**src/rtl/egg_timer_bank.sv**
```systemverilog
// Bank of NUM_CH independent MM:SS BCD countdown timers sharing one one-second prescaler.
// Commands are single-cycle pulses addressed by ch_sel; digits show the addressed channel.
module egg_timer_bank #(
    parameter int NUM_CH   = 4,
    parameter int CH_W     = 2,
    parameter int TICK_DIV = 50000000,
    parameter int FLASH_EN = 1
) (
    input  logic                clk,
    input  logic                reset_n,
    input  logic [CH_W-1:0]     ch_sel,
    input  logic [7:0]          load_val,
    input  logic                load_sec,
    input  logic                load_min,
    input  logic                start_stop,
    input  logic                clear,
    output logic [3:0]          digit0,
    output logic [3:0]          digit1,
    output logic [3:0]          digit2,
    output logic [3:0]          digit3,
    output logic [NUM_CH-1:0]   running,
    output logic [NUM_CH-1:0]   expired,
    output logic [NUM_CH-1:0]   flash,
    output logic                tick,
    output logic [2*NUM_CH-1:0] state_dbg
);

    typedef enum logic [1:0] {
        IDLE    = 2'd0,
        RUN     = 2'd1,
        PAUSE   = 2'd2,
        EXPIRED = 2'd3
    } ch_state_t;

    localparam int PW = (TICK_DIV > 2) ? $clog2(TICK_DIV) : 1;
    localparam logic [PW-1:0] PRESC_MAX = PW'(TICK_DIV - 1);

    logic [PW-1:0]     presc_q;
    logic              phase_q;
    ch_state_t         state_q  [NUM_CH];
    ch_state_t         state_d  [NUM_CH];
    logic [15:0]       val_q    [NUM_CH];
    logic [15:0]       val_d    [NUM_CH];
    logic [15:0]       preset_q [NUM_CH];
    logic [15:0]       preset_d [NUM_CH];
    logic [NUM_CH-1:0] hit;
    logic              any_cmd;
    logic [7:0]        sec_field;
    logic [7:0]        min_field;
    logic [15:0]       shown;

    function automatic logic [3:0] clamp(input logic [3:0] d, input logic [3:0] lim);
        return (d > lim) ? lim : d;
    endfunction

    // One-second BCD borrow chain; 00:00 is held rather than wrapped.
    function automatic logic [15:0] bcd_dec(input logic [15:0] v);
        logic [3:0] so, st, mo, mt;
        {mt, mo, st, so} = v;
        if (so != 4'd0) begin
            so = so - 4'd1;
        end else begin
            so = 4'd9;
            if (st != 4'd0) begin
                st = st - 4'd1;
            end else begin
                st = 4'd5;
                if (mo != 4'd0) begin
                    mo = mo - 4'd1;
                end else begin
                    mo = 4'd9;
                    if (mt != 4'd0) mt = mt - 4'd1;
                    else {mt, mo, st, so} = 16'h0000;
                end
            end
        end
        return {mt, mo, st, so};
    endfunction

    assign tick      = (presc_q == PRESC_MAX);
    assign any_cmd   = clear | load_min | load_sec | start_stop;
    assign sec_field = {clamp(load_val[7:4], 4'd5), clamp(load_val[3:0], 4'd9)};
    assign min_field = {clamp(load_val[7:4], 4'd9), clamp(load_val[3:0], 4'd9)};

    // Addresses at or above NUM_CH match no channel, so they are ignored and display 0000.
    always_comb begin
        hit   = '0;
        shown = 16'h0000;
        for (int i = 0; i < NUM_CH; i++) begin
            hit[i] = (ch_sel == CH_W'(i));
            if (hit[i]) shown = val_q[i];
        end
    end

    assign {digit3, digit2, digit1, digit0} = shown;

    always_ff @(posedge clk or negedge reset_n) begin
        if (!reset_n) begin
            presc_q <= '0;
            phase_q <= 1'b0;
        end else begin
            presc_q <= tick ? '0 : presc_q + 1'b1;
            if (tick) phase_q <= ~phase_q;
        end
    end

    always_ff @(posedge clk or negedge reset_n) begin
        if (!reset_n) begin
            for (int i = 0; i < NUM_CH; i++) begin
                state_q[i]  <= IDLE;
                val_q[i]    <= 16'h0000;
                preset_q[i] <= 16'h0000;
            end
        end else begin
            for (int i = 0; i < NUM_CH; i++) begin
                state_q[i]  <= state_d[i];
                val_q[i]    <= val_d[i];
                preset_q[i] <= preset_d[i];
            end
        end
    end

    // An addressed command takes the channel's whole cycle, so a coincident tick skips it.
    always_comb begin
        for (int i = 0; i < NUM_CH; i++) begin
            state_d[i]  = state_q[i];
            val_d[i]    = val_q[i];
            preset_d[i] = preset_q[i];
            if (hit[i] && any_cmd) begin
                if (clear) begin
                    state_d[i]  = IDLE;
                    val_d[i]    = 16'h0000;
                    preset_d[i] = 16'h0000;
                end else if (load_min) begin
                    if (state_q[i] == IDLE || state_q[i] == PAUSE) begin
                        val_d[i][15:8]    = min_field;
                        preset_d[i][15:8] = min_field;
                    end
                end else if (load_sec) begin
                    if (state_q[i] == IDLE || state_q[i] == PAUSE) begin
                        val_d[i][7:0]    = sec_field;
                        preset_d[i][7:0] = sec_field;
                    end
                end else begin
                    case (state_q[i])
                        IDLE:    if (val_q[i] != 16'h0000) state_d[i] = RUN;
                        RUN:     state_d[i] = PAUSE;
                        PAUSE:   if (val_q[i] != 16'h0000) state_d[i] = RUN;
                        EXPIRED: begin
                            state_d[i] = IDLE;
                            val_d[i]   = preset_q[i];
                        end
                        default: state_d[i] = IDLE;
                    endcase
                end
            end else if (tick && state_q[i] == RUN) begin
                val_d[i] = bcd_dec(val_q[i]);
                if (val_d[i] == 16'h0000) state_d[i] = EXPIRED;
            end
        end
    end

    always_comb begin
        running   = '0;
        expired   = '0;
        flash     = '0;
        state_dbg = '0;
        for (int i = 0; i < NUM_CH; i++) begin
            running[i]           = (state_q[i] == RUN);
            expired[i]           = (state_q[i] == EXPIRED);
            flash[i]             = expired[i] & ((FLASH_EN != 0) ? phase_q : 1'b1);
            state_dbg[2*i +: 2]  = state_q[i];
        end
    end

endmodule

```
**config.mk**
```make
export PLATFORM = asap7
export DESIGN_NAME = egg_timer_bank
export DESIGN_NICKNAME = d
export VERILOG_FILES = /design/src/rtl/egg_timer_bank.sv
export SDC_FILE = /design/constraint.sdc
export NUM_CORES = 1
export LEC_CHECK = 0
export ABC_AREA = 1
export BUFFER_PORTS_ARGS = -buffer_cell BUFx3_ASAP7_75t_R
export CORE_ASPECT_RATIO = 2
export CORE_UTILIZATION = 50
export CORNER = TC
export DETAILED_ROUTE_END_ITERATION = 8
export PLACE_DENSITY = 0.71
export SYNTH_ARGS = -nofsm -noshare
export SYNTH_HDL_FRONTEND = slang
export SYNTH_SLANG_ARGS = --single-unit
```
**constraint.sdc**
```tcl
# times in ps, capacitances in fF
create_clock -name clk -period 340 [get_ports clk]
set_input_delay 34 -clock clk [delete_from_list [all_inputs] [get_ports clk]]
set_output_delay 34 -clock clk [all_outputs]
set_load 1 [all_outputs]
```
==> results.md, run 1 <==
- Setup crit start kind: flop
- Async set or reset register ratio after synthesis: 100.0%
- Fin. max-slew vios: 0
- Port Buf Inserts: 52
- Seq/Total Area, Yosys: 34.72%
- Cell accounting for the most synthesized area: DFFASRHQNx1
- Cell area after layout: 205.5 sq um
- Period utilization: 98.30%
- Post-DP Area: 196.1 sq um
- Max Freq: 2992 MHz
- Dpl cells: 1,843
- Critical-path cell list: BUFx3, BUFx3, INVx1, AND4x1, AND3x1, AND3x1, AND3x1, OAI21x1, NOR2x1
- Initial DRC Count: 306
- DRC Markers: 0
- Setup CP Type: flop to flop
- Hold Crit Class: primary input to asynchronous set/reset pin
- Buffer and inverter count on the worst path: 3
- CP Max Fanout: 6
- Clock Skews: 7.371 ps
- Clock slew at reported path FFs: 14 ps
- Vias in the first global route: 12,285
- RSZ-0062 raised after global routing: true
- GPL Wtd Cong: 0.6276
- Worst path max stage delay: 64 ps
- CTS sink count: 159
- Final wirelength: 4832 microns
- Synth Register Bits: 159
- First-pass GRT wire length: 7022 microns
- Critical Path RT: 399 ps
- I/O pin cnt: 53
- Htree depth: 4
- WL per Instance: 2.549 microns
- Hpwl dp: 3922 microns
- Final hold vios: 0
- Clk Latency, worst-skew pair: 81 ps
- Syn_area_per_cell: 0.1259 sq um
- Top cells by area, synth: DFFASRHQNx1 (35%), NOR2x1 (10%), AO21x1 (8.1%), NAND2x1 (7.2%), OAI21x1 (4.7%)
- Warning count from the yosys run: 1
- Most numerous cell on the critical path: AND3x1
- Slew at the pin closest to its max-slew limit: 166.0 ps
- Clock tree root driver cell: BUFx8
- Worst slew margin: 48.11%
- Vias per cell: 7.276
- Horiz. Die Dim: 15.18 microns
- Synthesis-to-layout area growth: 18.39%
- Top_reg_cell synth: DFFASRHQNx1
- Initial Util: 50.51%
- Row Count: 97
- Antenna Nets Post-Route: 0
- Share of the synthesized area in the top cell type: 34.72%
- Worst EP arrival: 393 ps
- Layout net count: 1,706
- Worst r2r src: presc_q[8]
- CTS tree: done
- Vias: 13,795
- Synth unique cells: 41
- Die H: 28.35 microns
- Syn Inst Count: 1,379
- CP endpoint kind: flop
- DRT Pass-1 Iters: 4
- Final number of setup-violating endpoints: 0
- Pwr dens: 12,490 mW/mm^2
- Share of cells above drive strength 1: 23.03%
- Min Clock Period, post-route: 334.2 ps
- Mapped Area: 173.6 sq um
- Family with the most delay on the worst path: simple AND/OR/NAND/NOR gates
- Post-route insts no fill: 1,896
- Outcome: completed
- CP max stage cell: DFFASRHQNx1
- Core ar.: 343.7 sq um
- ANT cells: 0
- Pin count of the biggest net entering global routing: 52
- Leakage: 154.6 nW
- IR drop worst, VDD: 0.004560 V
- # Max-Cap Violations: 0
- Max Root-Sink Buffers: 2
- TritonCTS buffer count: 17
- Gr ovfl total: 0
- GRT Overall Usage: 13.59%
- DIE AREA: 430.2 sq um
- Crit path launch: presc_q[8]
[registers in the layout, summed over array words and instances, names as in the netlist]
| signal | flops |
|---|---|
| preset_q | 60 |
| phase_q | 1 |
| presc_q | 26 |
| state_dbg | 8 |
| val_q | 64 |
[through the flow]
step / hold slack [ps] / power, mW / setup slack, ps / setup TNS, ps / utilization, %
global placement: 55.51 / 1.896 / 9.630 / 0 / 57.05
detailed placement: 56.61 / 1.906 / 4.976 / 0 / 57.05
finish: 7.890 / 2.567 / 5.781 / 0 / 59.80
CTS: 5.594 / 2.550 / -2.308 / -2.308 / 59.27
floorplan: 12.84 / 1.614 / 4.317 / 0 / -
global route: 11.11 / 2.634 / -3.537 / -12.58 / 59.80
[logic make-up after synthesis]
logic type | after synthesis | share of synthesized area [%]
AND/OR/NAND/NOR | 539 | 29.69
other | 1 | 0.02520
XOR/XNOR | 19 | 1.755
AO/OA/AOI/OAI | 416 | 25.89
flip-flops | 159 | 34.72
buffers and inverters | 245 | 7.912
[final timing paths]
check,end,slack [ps],cells past startpoint
min in group clk,preset_q[63],15,4
hold / removal,presc_q[15],8,3
setup reg to reg,presc_q[25],6,9
setup / recovery,presc_q[25],6,9
hold reg to reg,preset_q[15],57,1
max in group asynchronous,preset_q[2],213,4
[worst reg2reg max path, stage delays in order, from the launching register on]
cell and delay [ps]:
DFFASRHQNx1 64, BUFx3 25, BUFx3 18, INVx1 13
AND4x1 38, AND3x1 46, AND3x1 44, AND3x1 39
OAI21x1 15, NOR2x1 12
[report_power, final]
part / total [mW] / internal [mW] / switching, mW
logic: 1.24 / 0.513 / 0.723
clock network: 0.643 / 0.396 / 0.247
registers: 0.688 / 0.585 / 0.103
[per-layer routing]
layer	wire length, microns	track usage, %	up-vias
M5	223	4.552	2
M3	2818	33.14	923
M4	441	2.366	122
M2	1339	24.90	7722
M6	0	0	2
M1	-	-	5024
M7	9	0.2214	-
[area by class of cell]
cell class | count | area, sq um
inverters | 190 | 8.733
clock buffers | 24 | 6.313
well taps | 194 | 5.657
fillers | 1916 | 138.1
repair buffers | 187 | 16.96
tie cells | 159 | 6.955
multi-input cells | 976 | 100.0
clock inverters | 7 | 0.6124
flip-flops and latches | 159 | 60.27
[synthesized netlist by cell type, types with 2 or more instances]
library cell and number:
AND2x2 49, INVx3 4, NOR2x1 203, XOR2x2 17, BUFx3 13, XNOR2x2 2
AOI22x1 11, OAI22x1 14, AND4x1 4, OR4x1 2, NOR2x2 13, NAND2x2 11
AO32x1 27, AO21x1 161, BUFx2 29, AND3x1 54, INVx2 5, OA21x2 36
AO221x1 4, INVx1 178, DFFASRHQNx1 159, AND2x4 2, BUFx6f 10, NAND3x2 2
OR2x2 5, OAI21x1 70, AO22x1 21, AOI21x1 54, NOR3x1 18, OA211x2 2
NAND2x1 143, NAND3x1 13, OR3x1 19, BUFx4f 3, OA22x2 15
[cells in the final DEF, fill, tap and decap left out, types with 5 or more instances in the layout]
master       synthesis  final
AND2x2              49     48
AND3x1              54     54
AO21x1             161    161
AO22x1              21     21
AO32x1              27     27
AOI21x1             54     54
AOI22x1             11     11
BUFx16f              0     16
BUFx2               29      7
BUFx3               13    170
BUFx6f              10     10
DFFASRHQNx1        159    159
INVx1              178    174
INVx2                5      9
INVx3                4      6
NAND2x1            143    141
NAND2x2             11     13
NAND3x1             13     12
NOR2x1             203    205
NOR2x2              13     13
NOR3x1              18     18
OA21x2              36     36
OA22x2              15     15
OAI21x1             70     70
OAI22x1             14     14
OR2x2                5      5
OR3x1               19     19
TIEHIx1              1    159
XOR2x2              17     17
[timing repair]
action                                  in CTS  in global routing
pin swaps                                    1                 13
endpoints found under the setup margin       5                 44
gates resized for setup                      3                 10
gates cloned                                 0                  2
setup buffers                                3                 13
hold buffers                                 4                  0
endpoints found under the hold margin       58                  0
Note: power is estimated with default switching activity, not from simulation.
==> run 2, diff against run 1 <==
--- a/config.mk
+++ b/config.mk
@@ -10,8 +10,9 @@
 export CORE_ASPECT_RATIO = 2
 export CORE_UTILIZATION = 50
 export CORNER = TC
+export CTS_BUF_LIST = BUFx16f_ASAP7_75t_R
 export DETAILED_ROUTE_END_ITERATION = 8
-export PLACE_DENSITY = 0.71
+export PLACE_DENSITY_LB_ADDON = 0.3
 export SYNTH_ARGS = -nofsm -noshare
 export SYNTH_HDL_FRONTEND = slang
 export SYNTH_SLANG_ARGS = --single-unit
==> results.md, run 2 (synthesis results as in run 1) <==
- Pin count of the biggest net entering global routing: 53 (+1.9%)
- Clock Skews: 6.282 ps (-1.088 ps)
- Cell area after layout: 204.3 sq um (-0.59%)
- Htree depth: 4 (unchanged)
- Setup CP Type: flop to flop
- Row Count: 97 (unchanged)
- GRT Overall Usage: 13.41% (-0.18 points)
- Layout net count: 1,699 (-0.41%)
- Leakage: 152.7 nW (-1.3%)
- CP endpoint kind: flop
- Initial DRC Count: 235 (-23%)
- Synthesis-to-layout area growth: 17.70%
- Worst r2r src: presc_q[24]
- Clock tree root driver cell: BUFx16f
- DRT Pass-1 Iters: 4 (unchanged)
- Slew at the pin closest to its max-slew limit: 154.8 ps (-11.20 ps)
- Clock slew at reported path FFs: 12 ps (-2 ps)
- Post-route insts no fill: 1,888 (-0.42%)
- Pwr dens: 12,310 mW/mm^2 (-1.4%)
- Final hold vios: 0 (unchanged)
- Setup crit start kind: flop
- Commonest non-fill, non-tap cells in the layout: NOR2x1 (202), INVx1 (180), BUFx3 (168)
- Vias per cell: 7.160 (-1.6%)
- Period utilization: 98.07% (-0.23 points)
- Dpl cells: 1,847 (+0.22%)
- Reg with most FFs: val_q
- ANT cells: 0 (unchanged)
- Vias: 13,519 (-2.0%)
- Reg2reg end: val_q[53]
- Share of cells above drive strength 1: 22.43% (-0.60 points)
- First-pass GRT wire length: 6955 microns (-0.95%)
- Min Clock Period, post-route: 333.4 ps (-0.7833 ps)
- TritonCTS buffer count: 17 (unchanged)
- RSZ-0062 raised after global routing: true
- Fin. max-slew vios: 0 (unchanged)
- Largest regs: val_q x64, preset_q x60, presc_q x26
- Outcome: completed
- Worst slack at placement: 3.686 ps (-1.290 ps)
- Worst path max stage delay: 68 ps (+4 ps)
- Final number of setup-violating endpoints: 0 (unchanged)
- Crit path launch: presc_q[24]
- Initial Util: 50.51% (unchanged)
- # Max-Cap Violations: 0 (unchanged)
- Worst slew margin: 51.61% (+3.5 points)
- Crit path to: val_q[53]
- Horiz. Die Dim: 15.18 microns (unchanged)
- Worst EP arrival: 374 ps (-20 ps)
- Gr ovfl total: 0 (unchanged)
- Hold Crit Class: primary input to asynchronous set/reset pin
- CP Max Fanout: 8 (+2)
- Post-DP Area: 196.5 sq um (+0.24%)
- Critical Path RT: 381 ps (-19 ps)
- Max FFs per register: 64 (unchanged)
- Flop-to-flop setup slack: 7 ps (about the same)
- Worst hold margin: 7.707 ps (-0.1834 ps)
- Hpwl dp: 3881 microns (-1.0%)
- Reg2Reg Depth: 11 (+2)
- Critical-path cell list: NAND2x1, NOR2x1, NAND2x1, NOR2x1, NAND3x2, BUFx6f, OAI21x1, NAND2x1, NOR2x2, NOR2x1, AO21x1
- Port Buf Inserts: 52 (unchanged)
- DIE AREA: 430.2 sq um (unchanged)
- Max Root-Sink Buffers: 2 (unchanged)
- I/O pin cnt: 53 (unchanged)
- Most common cell after layout, fill and taps aside: NOR2x1
- WL per Instance: 2.505 microns (-1.7%)
- Fin worst setup slack: 6.564 ps (+0.7833 ps)
- Antenna Nets Post-Route: 0 (unchanged)
- Vias in the first global route: 12,295 (+0.081%)
- Fillers: 1,894 (-1.1%)
- DRC Markers: 0 (unchanged)
- GPL Wtd Cong: 0.6288 (+0.19%)
- Final wirelength: 4729 microns (-2.1%)
- Clk Latency, worst-skew pair: 63 ps (-18 ps)
- Core ar.: 343.7 sq um (unchanged)
- CTS tree: done
- CTS sink count: 159 (unchanged)
- TNS Setup: 0 ps (unchanged)
- IR drop worst, VDD: 0.004556 V (about the same)
- Max Freq: 2999 MHz (+0.23%)
- Die H: 28.35 microns (unchanged)
- CP max stage cell: DFFASRHQNx1
run 2: changes by cell type in the layout (fill, tap and decap cells not counted), moves of 2 or more:
cell and change:
BUFx2 -6, INVx1 +6, BUFx10 -3, NOR2x1 -3, BUFx3 -2, BUFx4f -2
BUFx8 -2, NOR2x2 +2
run 2: metrics by stage:
step	util, %	power (mW)
5_1_grt	59.45	2.586
2_1_floorplan	-	1.614
4_1_cts	59.12	2.506
3_5_place_dp	57.19	1.903
3_3_place_gp	57.19	1.893
6_report	59.45	2.516
run 2: worst min-delay path by stage:
| stage | endpoint | slack (ps) | depth (start not counted) |
|---|---|---|---|
| 3_3_place_gp | preset_q[47] | 56 | 1 |
| 4_1_cts | val_q[9] | 9 | 2 |
| 2_1_floorplan | phase_q | 13 | 0 |
| 3_5_place_dp | preset_q[47] | 56 | 1 |
| 6_report | val_q[9] | 8 | 2 |
| 5_1_grt | val_q[10] | 9 | 2 |
run 2: worst max-delay path, delay by kind of cell, from the launching register on:
kind | cells | cell delay [ps]
simple gates | 8 | 182
flops | 1 | 68
buf+inv | 1 | 26
compound gates | 2 | 33
run 2: per-layer routing:
layer	vias to the layer above	GRT usage, %	wire (microns)
M1	5009	-	-
M5	0	5.245	239
M7	-	0	0
M3	893	32.17	2724
M6	0	0	0
M4	105	2.773	442
M2	7512	24.27	1322
run 2: area by class of cell:
class / count / area, sq um / share of cell area [%]
multi-input combinational: 975 / 99.86 / 48.88
sequential: 159 / 60.27 / 29.50
timing repair buffer: 181 / 16.48 / 8.064
inverter: 190 / 8.690 / 4.253
tie: 159 / 6.955 / 3.404
tap: 194 / 5.657 / 2.769
clock buffer: 17 / 5.453 / 2.669
clock inverter: 13 / 0.9477 / 0.4639
run 2: power by group:
part	switching (mW)	total [mW]	internal (mW)
sequential	0.103	0.688	0.585
combinational	0.717	1.23	0.510
clock	0.246	0.600	0.355
run 2: what timing repair did:
item,in CTS,in global routing
endpoints found under the hold margin,23,0
cloned,1,0
endpoints found under the setup margin,8,16
hold buffers,1,0
setup buffers,1,8
resized for setup,0,7
pin swaps,2,13
==> run 3, diff against run 2 <==
--- a/config.mk
+++ b/config.mk
@@ -13,6 +13,7 @@
 export CTS_BUF_LIST = BUFx16f_ASAP7_75t_R
 export DETAILED_ROUTE_END_ITERATION = 8
 export PLACE_DENSITY_LB_ADDON = 0.3
+export SETUP_SLACK_MARGIN = 50.0
 export SYNTH_ARGS = -nofsm -noshare
 export SYNTH_HDL_FRONTEND = slang
 export SYNTH_SLANG_ARGS = --single-unit
==> results.md, run 3 (synthesis results as in run 1) <==
- Clk Latency, worst-skew pair: 63 ps (about the same)
- Leakage: 167.8 nW (+9.9%)
- Layout net count: 1,751 (+3.1%)
- Flop pwr share: 26.1% (-1.3 points)
- DR WL M3: 2798 microns (+2.7%)
- Row Count: 97 (unchanged)
- Critical Path RT: 380 ps (about the same)
- Setup crit start kind: flop
- Worst hold margin: 15.44 ps (+7.738 ps)
- Die H: 28.35 microns (unchanged)
- Final wirelength: 4844 microns (+2.4%)
- Port Buf Inserts: 52 (unchanged)
- Clock slew at reported path FFs: 13 ps (about the same)
- Period utilization: 95.86% (-2.2 points)
- Worst slew margin: 42.01% (-9.6 points)
- Htree depth: 4 (unchanged)
- Initial Util: 50.51% (unchanged)
- Gr ovfl total: 0 (unchanged)
- Horiz. Die Dim: 15.18 microns (unchanged)
- Net Switching: 1.108 mW (+4.0%)
- Hold Crit Class: primary input to asynchronous set/reset pin
- Outcome: completed
- Final number of setup-violating endpoints: 0 (unchanged)
- GRT Overall Usage: 13.78% (+0.37 points)
- GPL Wtd Cong: 0.6258 (-0.48%)
- TNS Setup: 0 ps (unchanged)
- P_int: 1.509 mW (+4.1%)
- Vias: 13,846 (+2.4%)
- Pwr dens: 12,270 mW/mm^2 (-0.36%)
- Commonest non-fill, non-tap cells in the layout: BUFx3 (199), NOR2x1 (190), AO21x1 (161)
- M4 wire len: 458 microns (+3.6%)
- Antenna Nets Post-Route: 0 (unchanged)
- DRT Pass-1 Iters: 5 (+1)
- ANT cells: 0 (unchanged)
- RSZ-0062 raised after global routing: true
- CTS tree: done
- Max Root-Sink Buffers: 2 (unchanged)
- Initial DRC Count: 247 (+5.1%)
- # Max-Cap Violations: 0 (unchanged)
- I/O pin cnt: 53 (unchanged)
- Pin count of the biggest net entering global routing: 73 (+38%)
- Setup CP Type: flop to flop
- Synthesis-to-layout area growth: 22.88%
- DRC Markers: 0 (unchanged)
- CTS sink count: 159 (unchanged)
- Reg with most FFs: val_q
- Max FFs per register: 64 (unchanged)
- Dpl cells: 1,839 (-0.43%)
- Core Util, Final: 62.07% (+2.6 points)
- Switching share of power: 42.33% (about the same)
- Most common cell after layout, fill and taps aside: BUFx3
- Clock Skews: 7.297 ps (+1.015 ps)
- Final hold vios: 0 (unchanged)
- Worst EP arrival: 366 ps (-8 ps)
- DIE AREA: 430.2 sq um (unchanged)
- Min Clock Period, post-route: 325.9 ps (-7.510 ps)
- CP Max Fanout: 8 (unchanged)
- WL per Instance: 2.496 microns (-0.37%)
- Clock power share: 23.0% (-0.9 points)
- Multi-input gate area: 103.1 sq um (+3.2%)
- Post-route insts no fill: 1,941 (+2.8%)
- CP endpoint kind: flop
- Largest regs: val_q x64, preset_q x60, presc_q x26
- Vias per cell: 7.133 (-0.38%)
- Vias in the first global route: 12,795 (+4.1%)
- IR drop worst, VDD: 0.004929 V (+8.2%)
- TritonCTS buffer count: 17 (unchanged)
- Routed M2 length: 1311 microns (-0.83%)
- Core ar.: 343.7 sq um (unchanged)
- Clock tree root driver cell: BUFx16f
- First-pass GRT wire length: 7161 microns (+3.0%)
- Share of cells above drive strength 1: 28.39% (+6.0 points)
- Max Freq: 3068 MHz (+2.3%)
- Fin. max-slew vios: 0 (unchanged)
- Slew at the pin closest to its max-slew limit: 185.6 ps (+30.71 ps)
- Fillers: 1,848 (-2.4%)
- Hpwl dp: 3826 microns (-1.4%)
- Part of the power in combinational logic: 50.8% (+2.0 points)
- Seq. cell area: 60.27 sq um (unchanged)
[run 3: final timing paths]
check / start / endpoint / slack [ps] / cells after the start
setup / recovery: presc_q[22] / val_q[50] / 14 / 11
hold / removal: reset_n / val_q[10] / 15 / 3
setup reg to reg: presc_q[22] / val_q[50] / 14 / 11
hold reg to reg: preset_q[15] / preset_q[15] / 56 / 1
max in group asynchronous: reset_n / state_dbg[6] / 254 / 3
min in group clk: load_val[7] / preset_q[63] / 15 / 3
[run 3: metrics by stage]
stage,instance area (sq um),total power [mW],worst slack [ps]
3_5_place_dp,197.2,1.917,8.008
4_1_cts,210.5,2.581,16.27
5_1_grt,213.3,2.689,3.841
2_1_floorplan,182.3,1.642,13.86
3_3_place_gp,197.2,1.907,13.78
6_report,213.3,2.617,14.07
[run 3: worst max-delay path: stages, from the launching register on]
cell,delay (ps)
DFFASRHQNx1,61
NOR2x1,18
AND2x2,25
NAND2x1,14
NOR2x1,19
NAND3x2,23
BUFx3,26
OAI21x1,13
NAND2x1,31
NOR2x2,34
NOR2x1,17
AO21x1,19
[run 3: power groups by stage]
| stage | clock [mW] | combinational (mW) | sequential, mW |
|---|---|---|---|
| after global routing | 0.621 | 1.38 | 0.691 |
| after floorplan | 0 | 0.937 | 0.706 |
| after CTS | 0.603 | 1.29 | 0.685 |
| after detailed placement | 0 | 1.22 | 0.696 |
| after global placement | 0 | 1.21 | 0.694 |
| final | 0.603 | 1.33 | 0.684 |
[run 3: layer usage]
metal / GRT usage, % / part of all wire, %
M6: 0 / 0.041
M4: 3.115 / 9.5
M3: 33.05 / 58
M7: 0 / 0
M2: 24.31 / 27
M5: 5.826 / 5.6
[run 3: repair_timing]
item                                   CTS  global route
setup buffers                           43            20
resized for setup                       58            30
gates cloned                             5             1
hold buffers                             2             0
setup endpoints to repair               90            89
endpoints found under the hold margin    9             0
pin swaps                               32            15
[run 3: layout make-up]
class	count	share of cell area (%)
well taps	194	2.652
flip-flops and latches	159	28.26
repair buffers	230	10.18
inverters	190	4.306
multi-input cells	978	48.33
clock buffers	17	2.556
clock inverters	14	0.4648
tie cells	159	3.260
